$ cat src/rtl/prog_loader_pkg.sv
// Shared types and helpers for the program-memory loader.
package prog_loader_pkg;

   localparam int BYTE_W = 8;

   typedef enum logic [1:0] {
      IDLE  = 2'd0,
      LOAD  = 2'd1,
      WRITE = 2'd2,
      DONE  = 2'd3
   } state_e;

   function automatic int bytes_per_word(input int bits_data);
      return bits_data / BYTE_W;
   endfunction

endpackage

$ cat src/rtl/prog_loader_if.sv
// Host byte link plus program-RAM write port, seen from the loader (slave) and the host/RAM side (master).
interface prog_loader_if #(
   parameter int BITS_DATA = 32,
   parameter int BITS_ADDR = 5
);
   logic [7:0]           byte_in;
   logic                 byte_valid;
   logic                 byte_last;
   logic                 byte_ready;
   logic                 we;
   logic [BITS_ADDR-1:0] waddr;
   logic [BITS_DATA-1:0] wdata;

   modport master (
      output byte_in, byte_valid, byte_last,
      input  byte_ready, we, waddr, wdata
   );

   modport slave (
      input  byte_in, byte_valid, byte_last,
      output byte_ready, we, waddr, wdata
   );
endinterface

$ cat src/rtl/prog_loader_byte_packer.sv
// Big-endian byte packer: each loaded byte fills the next slot down from the MSB;
// a clear empties the word, so bytes never loaded read back as zero.
module byte_packer
   import prog_loader_pkg::*;
#(
   parameter int BITS_DATA = 32
) (
   input  logic                 clk,
   input  logic                 rst_n,
   input  logic                 i_clear,
   input  logic                 i_load,
   input  logic [BYTE_W-1:0]    i_byte,
   output logic                 o_last_slot,
   output logic [BITS_DATA-1:0] o_word
);

   localparam int BYTES = bytes_per_word(BITS_DATA);
   localparam int PTR_W = (BYTES > 1) ? $clog2(BYTES) : 1;

   logic [PTR_W-1:0]     r_ptr;
   logic [BITS_DATA-1:0] r_word;

   // NOTE: reset is synchronous, so it is just the highest-priority branch of the
   // clocked block; all state uses <= so every register sees pre-edge values.
   always_ff @(posedge clk) begin
      if (!rst_n || i_clear) begin
         r_ptr  <= '0;
         r_word <= '0;
      end else if (i_load) begin
         for (int k = 0; k < BYTES; k++) begin
            if (r_ptr == PTR_W'(k)) begin
               r_word[BITS_DATA-1-BYTE_W*k -: BYTE_W] <= i_byte;
            end
         end
         r_ptr <= r_ptr + 1'b1;
      end
   end

   assign o_last_slot = (r_ptr == PTR_W'(BYTES - 1));
   assign o_word      = r_word;

endmodule

$ cat src/rtl/prog_loader.sv
// Program-memory loader: packs a byte stream into words written from address 0 upward,
// holding the CPU in reset meanwhile. Define PROG_LOADER_CHECKSUM_EN for a mod-256 byte checksum.
module prog_loader
   import prog_loader_pkg::*;
#(
   parameter int BITS_DATA = 32,
   parameter int BITS_ADDR = 5
) (
   input  logic               clk,
   input  logic               rst_n,
   input  logic               start,
   prog_loader_if.slave       bus,
   output logic               cpu_hold,
   output logic               busy,
   output logic               done,
   output logic               overflow,
   output logic [BITS_ADDR:0] word_count
`ifdef PROG_LOADER_CHECKSUM_EN
   ,
   output logic [7:0]         checksum
`endif
);

   localparam logic [BITS_ADDR-1:0] ADDR_MAX = '1;

   state_e               r_state;
   logic [BITS_ADDR-1:0] r_addr;
   logic                 r_byte_ready;
   logic                 r_we;
   logic                 r_last_seen;
   logic                 r_cpu_hold;
   logic                 r_busy;
   logic                 r_done;
   logic                 r_overflow;
   logic [BITS_ADDR:0]   r_word_count;

   logic                 w_accept;
   logic                 w_start_session;
   logic                 w_last_slot;
   logic                 w_word_end;
   logic                 w_clear;
   logic [BITS_DATA-1:0] w_word;

   // byte_ready is only ever high in LOAD, so this also gates acceptance by state.
   assign w_accept        = bus.byte_valid && r_byte_ready;
   assign w_start_session = start && ((r_state == IDLE) || (r_state == DONE));
   assign w_word_end      = w_accept && (bus.byte_last || w_last_slot);
   assign w_clear         = w_start_session || (r_state == WRITE);

   byte_packer #(
      .BITS_DATA (BITS_DATA)
   ) u_packer (
      .clk         (clk),
      .rst_n       (rst_n),
      .i_clear     (w_clear),
      .i_load      (w_accept),
      .i_byte      (bus.byte_in),
      .o_last_slot (w_last_slot),
      .o_word      (w_word)
   );

   always_ff @(posedge clk) begin
      if (!rst_n) begin
         r_state      <= IDLE;
         r_addr       <= '0;
         r_byte_ready <= 1'b0;
         r_we         <= 1'b0;
         r_last_seen  <= 1'b0;
         r_cpu_hold   <= 1'b1;
         r_busy       <= 1'b0;
         r_done       <= 1'b0;
         r_overflow   <= 1'b0;
         r_word_count <= '0;
      end else if (w_start_session) begin
         r_state      <= LOAD;
         r_addr       <= '0;
         r_byte_ready <= 1'b1;
         r_last_seen  <= 1'b0;
         r_cpu_hold   <= 1'b1;
         r_busy       <= 1'b1;
         r_done       <= 1'b0;
         r_overflow   <= 1'b0;
         r_word_count <= '0;
      end else begin
         unique case (r_state)
            LOAD: begin
               if (w_word_end) begin
                  r_state      <= WRITE;
                  r_byte_ready <= 1'b0;
                  r_we         <= 1'b1;
                  r_last_seen  <= bus.byte_last;
               end
            end
            WRITE: begin
               r_we         <= 1'b0;
               r_word_count <= r_word_count + 1'b1;
               // The top address ends the session rather than wrapping onto word 0.
               if (r_last_seen || (r_addr == ADDR_MAX)) begin
                  r_state    <= DONE;
                  r_busy     <= 1'b0;
                  r_done     <= 1'b1;
                  r_cpu_hold <= 1'b0;
                  r_overflow <= !r_last_seen;
               end else begin
                  r_addr       <= r_addr + 1'b1;
                  r_state      <= LOAD;
                  r_byte_ready <= 1'b1;
               end
            end
            default: begin
            end
         endcase
      end
   end

`ifdef PROG_LOADER_CHECKSUM_EN
   logic [7:0] r_checksum;

   always_ff @(posedge clk) begin
      if (!rst_n || w_start_session) begin
         r_checksum <= '0;
      end else if (w_accept) begin
         r_checksum <= r_checksum + bus.byte_in;
      end
   end

   assign checksum = r_checksum;
`endif

   assign bus.byte_ready = r_byte_ready;
   assign bus.we         = r_we;
   assign bus.waddr      = r_addr;
   assign bus.wdata      = w_word;
   assign cpu_hold       = r_cpu_hold;
   assign busy           = r_busy;
   assign done           = r_done;
   assign overflow       = r_overflow;
   assign word_count     = r_word_count;

endmodule
$ cat src/flat_wrapper.sv
// flat-port wrapper written by rule: the top's interface ports become plain ports
module prog_loader_flat import prog_loader_pkg::*;
#(
   parameter int BITS_DATA = 32,
   parameter int BITS_ADDR = 5
)
  (clk, rst_n, start, cpu_hold, busy, done, overflow, word_count, bus_byte_in, bus_byte_valid, bus_byte_last, bus_byte_ready, bus_we, bus_waddr, bus_wdata);
  prog_loader_if #(.BITS_DATA(BITS_DATA), .BITS_ADDR(BITS_ADDR)) bus_i ();
  input  logic clk;
  input  logic rst_n;
  input  logic start;
  output logic cpu_hold;
  output logic busy;
  output logic done;
  output logic overflow;
  output logic [BITS_ADDR:0] word_count;
  input wire logic [$bits(bus_i.byte_in)-1:0] bus_byte_in;
  input wire logic [$bits(bus_i.byte_valid)-1:0] bus_byte_valid;
  input wire logic [$bits(bus_i.byte_last)-1:0] bus_byte_last;
  output wire logic [$bits(bus_i.byte_ready)-1:0] bus_byte_ready;
  output wire logic [$bits(bus_i.we)-1:0] bus_we;
  output wire logic [$bits(bus_i.waddr)-1:0] bus_waddr;
  output wire logic [$bits(bus_i.wdata)-1:0] bus_wdata;
  assign bus_i.byte_in = bus_byte_in;
  assign bus_i.byte_valid = bus_byte_valid;
  assign bus_i.byte_last = bus_byte_last;
  assign bus_byte_ready = bus_i.byte_ready;
  assign bus_we = bus_i.we;
  assign bus_waddr = bus_i.waddr;
  assign bus_wdata = bus_i.wdata;
  prog_loader #(.BITS_DATA(BITS_DATA), .BITS_ADDR(BITS_ADDR)) u_core (.clk(clk), .rst_n(rst_n), .start(start), .bus(bus_i), .cpu_hold(cpu_hold), .busy(busy), .done(done), .overflow(overflow), .word_count(word_count));
endmodule
$ cat config.mk
export PLATFORM = ihp-sg13g2
export DESIGN_NAME = prog_loader_flat
export DESIGN_NICKNAME = d
export VERILOG_FILES = /design/src/rtl/prog_loader_pkg.sv /design/src/rtl/prog_loader_if.sv /design/src/rtl/prog_loader_byte_packer.sv /design/src/rtl/prog_loader.sv /design/src/flat_wrapper.sv
export SDC_FILE = /design/constraint.sdc
export NUM_CORES = 1
export LEC_CHECK = 0
export ABC_CLOCK_PERIOD_IN_PS = 2160
export BUFFER_PORTS_ARGS = -buffer_cell sg13g2_buf_2
export CAP_MARGIN = 40
export CORE_UTILIZATION = 58
export DETAILED_ROUTE_END_ITERATION = 7
export GPL_TIMING_DRIVEN = 0
export PLACE_DENSITY = 0.86
export REMOVE_ABC_BUFFERS = 1
export SYNTH_ARGS = -nofsm -noshare
export SYNTH_HDL_FRONTEND = slang
export SYNTH_HIERARCHICAL = 1
export SYNTH_SLANG_ARGS = --single-unit
$ cat constraint.sdc
create_clock -name clk -period 2.16 [get_ports clk]
set_input_delay 0.108 -clock clk [delete_from_list [all_inputs] [get_ports clk]]
set_output_delay 0.108 -clock clk [all_outputs]
set_load 0.1 [all_outputs]
==> results.py <==
metrics = {
    "run": {
        "cap_violations": 0,
    },
    "sta": {
        "period_share_pct": 67.57,
        "worst_pin_slew_ns": 0.3664,
        "setup-tns-final_ns": 0,
        "setup-violations-final": 0,
        "drv_fanout": 0,
        "finalCriticalPeriod_ns": 1.459,
        "maxSlewHeadroom_pct": 85.39,
        "finalHoldViolCount": 0,
        "rsz0062_at_grt": "false",
        "max_freq_mhz": 685.2,
        "fin_worst_skew_ns": 0.003069,
        "whs_ns": 0.06336,
        "finalMaxSlewViolations": 0,
    },
    "detailed_routing": {
        "routedWlPerCell_um": 22.50,
        "dr_total_vias": 1966,
        "drc": 0,
        "via_per_inst": 5.215,
        "drt_wl_total_mm": 8.483,
        "drt_iter0_markers": 99,
        "drtPass1Iterations": 4,
        "antenna_left": 0,
    },
    "power": {
        "power.density_nw_per_um2": 333.5,
        "leakagePower_nw": 163.2,
        "seq_power_share_pct": 73.0,
        "power_frac_comb_pct": 7.4,
        "swShare_pct": 16.75,
        "clock_power_share_pct": 19.6,
        "p_total_mw": 1.871,
        "p_sw_mw": 0.3133,
        "vdd_ir_drop_max_mv": 2.488,
        "p_int_mw": 1.558,
    },
    "worst_setup_path": {
        "critPathMaxFanout": 8,
        "end_kind": "flip-flop",
        "crit_path_frequent_cell": "buf_1",
        "crit_type": "reg -> reg",
        "start_kind": "flip-flop",
        "worstPathArrival_ns": 1.57,
        "critPathMaxStageDelay_ns": 0.21,
        "critPathRequiredTime_ns": 2.28,
        "cp_cell_sequence": "buf_1 > o21ai_1 > nor2b_2 > buf_1 > buf_1 > buf_1 > and2_1 > mux2_1",
        "cpMaxStageDelayCell": "buf_1",
        "reg2reg_slack_ns": 0.70,
    },
    "finish": {
        "diodes": 0,
        "nNetsFinal": 390,
        "drive_gt1_share_pct": 22.81,
        "fin_area_sq_um": 5610,
        "synthToLayoutAreaGrowth_pct": 19.71,
        "finish.utilization_pct": 72.28,
    },
    "place": {
        "placed_area_sq_um": 5469,
        "place_hpwl_mm": 6.787,
        "port_buffers": 61,
        "place_congestion": 0.4819,
    },
    "floorplanning": {
        "initial_core_util_pct": 60.38,
        "die_area_sq_um": 15600,
        "die_h_um": 124.9,
        "tap_cells": 0,
        "row_count": 23,
        "die_w_um": 124.9,
        "ios": 62,
        "core_sq_um": 7762,
    },
    "hold_path": {
        "hp-class": "in -> reg",
    },
    "grt": {
        "use_metal2_pct": 22.30,
        "track_usage_pct": 7.841,
        "grtUsagemetal4_pct": 0.1227,
        "grt_start_max_net_pins": 9,
        "gr-total-overflow": 0,
        "grt_use_metal3_pct": 10.54,
        "grt.busiest_layer": "Metal2",
        "grt_pass1_vias": 2023,
        "grt_pass1_wl_mm": 13.52,
        "antenna_found_initial": 0,
    },
    "logic_synthesis": {
        "ys.flop_type": "dfrbpq_1",
        "synth_most_common_cell": "dfrbpq_1",
        "synth-warning-count": 5,
        "synth_common_cells": "dfrbpq_1, nand3_1, o21ai_1",
        "synthesis.area_sq_um": 4687,
        "yosys-top-cells-area": "dfrbpq_1, nand3_1, o21ai_1, and2_1, mux2_1",
        "synth.largest_area_cell": "dfrbpq_1",
        "ys_seq_elements": 54,
        "synth_area_per_cell_sq_um": 18.82,
        "synth_top_area_share_pct": 56.45,
        "synth-seq-area-share_pct": 56.45,
        "netlist_instances": 249,
        "synth_cell_types": 30,
    },
    "clock_tree": {
        "htreeDepth": 3,
        "clk_pin_slew_ns": 0.05,
        "cts_inserted_buffers": 9,
        "cts_resized": 0,
        "hold_buffers": 0,
        "cts_setup_buffers": 0,
        "clkSinkCount": 54,
        "cts_root_buffer": "buf_4",
        "clock_path_buffers": 2,
        "clk_latency_ns": 0.23,
        "cts_tree": "built",
    },
    "run_status": {
        "status": "completed",
    },
}
[power by group through the flow]
stage	Clock, mW	Sequential, mW	Combinational (mW)
after global placement	0	1.39	0.123
after global routing	0.411	1.37	0.149
after CTS	0.373	1.37	0.135
after floorplan	0	1.42	0.0603
after detailed placement	0	1.39	0.135
final	0.367	1.37	0.138
[sequential cells by signal, indices dropped and copies added, names as in the netlist]
signal,cells
u_core/bus.byte_ready,1
u_core/word_count,6
u_core/r_state,2
u_core/cpu_hold,1
u_core/u_packer/r_ptr,2
u_core/u_packer/o_word,32
u_core/done,1
u_core/r_last_seen,1
u_core/bus.waddr,5
u_core/overflow,1
u_core/busy,1
u_core/bus.we,1
[area by class of cell]
type / instances / area [sq um]
fill: 365 / 2152
inverter: 7 / 38.10
timing repair buffer: 80 / 691.3
clock inverter: 2 / 10.89
multi-input combinational: 171 / 1702
tie: 54 / 391.9
sequential: 54 / 2645
clock buffer: 9 / 130.6
[worst paths after layout]
| path | startpoint | to | cells past startpoint |
|---|---|---|---|
| setup / recovery | u_core/r_state[0] | u_core/u_packer/o_word[30] | 8 |
| hold / removal | bus_byte_in[5] | u_core/u_packer/o_word[21] | 3 |
| setup reg to reg | u_core/r_state[0] | u_core/u_packer/o_word[30] | 8 |
| hold reg to reg | u_core/u_packer/o_word[3] | u_core/u_packer/o_word[3] | 2 |
[critical path: cells and delay by family (launching register included)]
kind | cells | cell delay [ns]
flip-flops | 1 | 0.19
buffers and inverters | 4 | 0.69
AO/OA/AOI/OAI | 1 | 0.16
multiplexers | 1 | 0.09
AND/OR/NAND/NOR | 2 | 0.20
[stage by stage]
stage          instances  setup slack (ns)
2_1_floorplan        286            0.7772
3_3_place_gp         347            0.5258
3_5_place_dp         366            0.7495
4_1_cts              377            0.7199
5_1_grt              377            0.5817
6_report             377            0.7006
[cells by family after synthesis]
| family | after synthesis | share of synthesized area [%] |
|---|---|---|
| AND/OR/NAND/NOR | 116 | 22.61 |
| AO/OA/AOI/OAI | 38 | 7.743 |
| buffers and inverters | 22 | 6.930 |
| multiplexers | 9 | 3.484 |
| flip-flops | 54 | 56.45 |
| other | 2 | 0.3097 |
| XOR/XNOR | 8 | 2.478 |
[cells in the final DEF (no fill, tap or decap), types with 2 or more instances in the layout]
cell type / count
nand4_1: 2
nand2_2: 9
nor4_1: 2
xnor2_1: 5
tiehi: 54
inv_1: 9
mux2_1: 9
buf_2: 61
a21oi_2: 2
nand2b_1: 3
o21ai_1: 27
nor3_1: 8
nor2b_1: 4
nor2_1: 18
a21oi_1: 7
nand2_1: 10
buf_4: 9
and2_1: 22
a21o_1: 2
nand3b_1: 2
buf_1: 19
xor2_1: 3
nor2b_2: 3
dfrbpq_1: 54
nand3_1: 29
[per-layer routing]
metal / routed length (um) / vias to the layer above
Metal1: - / 1081
Metal2: 5134 / 861
Metal3: 3216 / 24
Metal4: 132 / 0
Metal5: 0 / -
No activity file was read; power rests on OpenSTA's default activity.
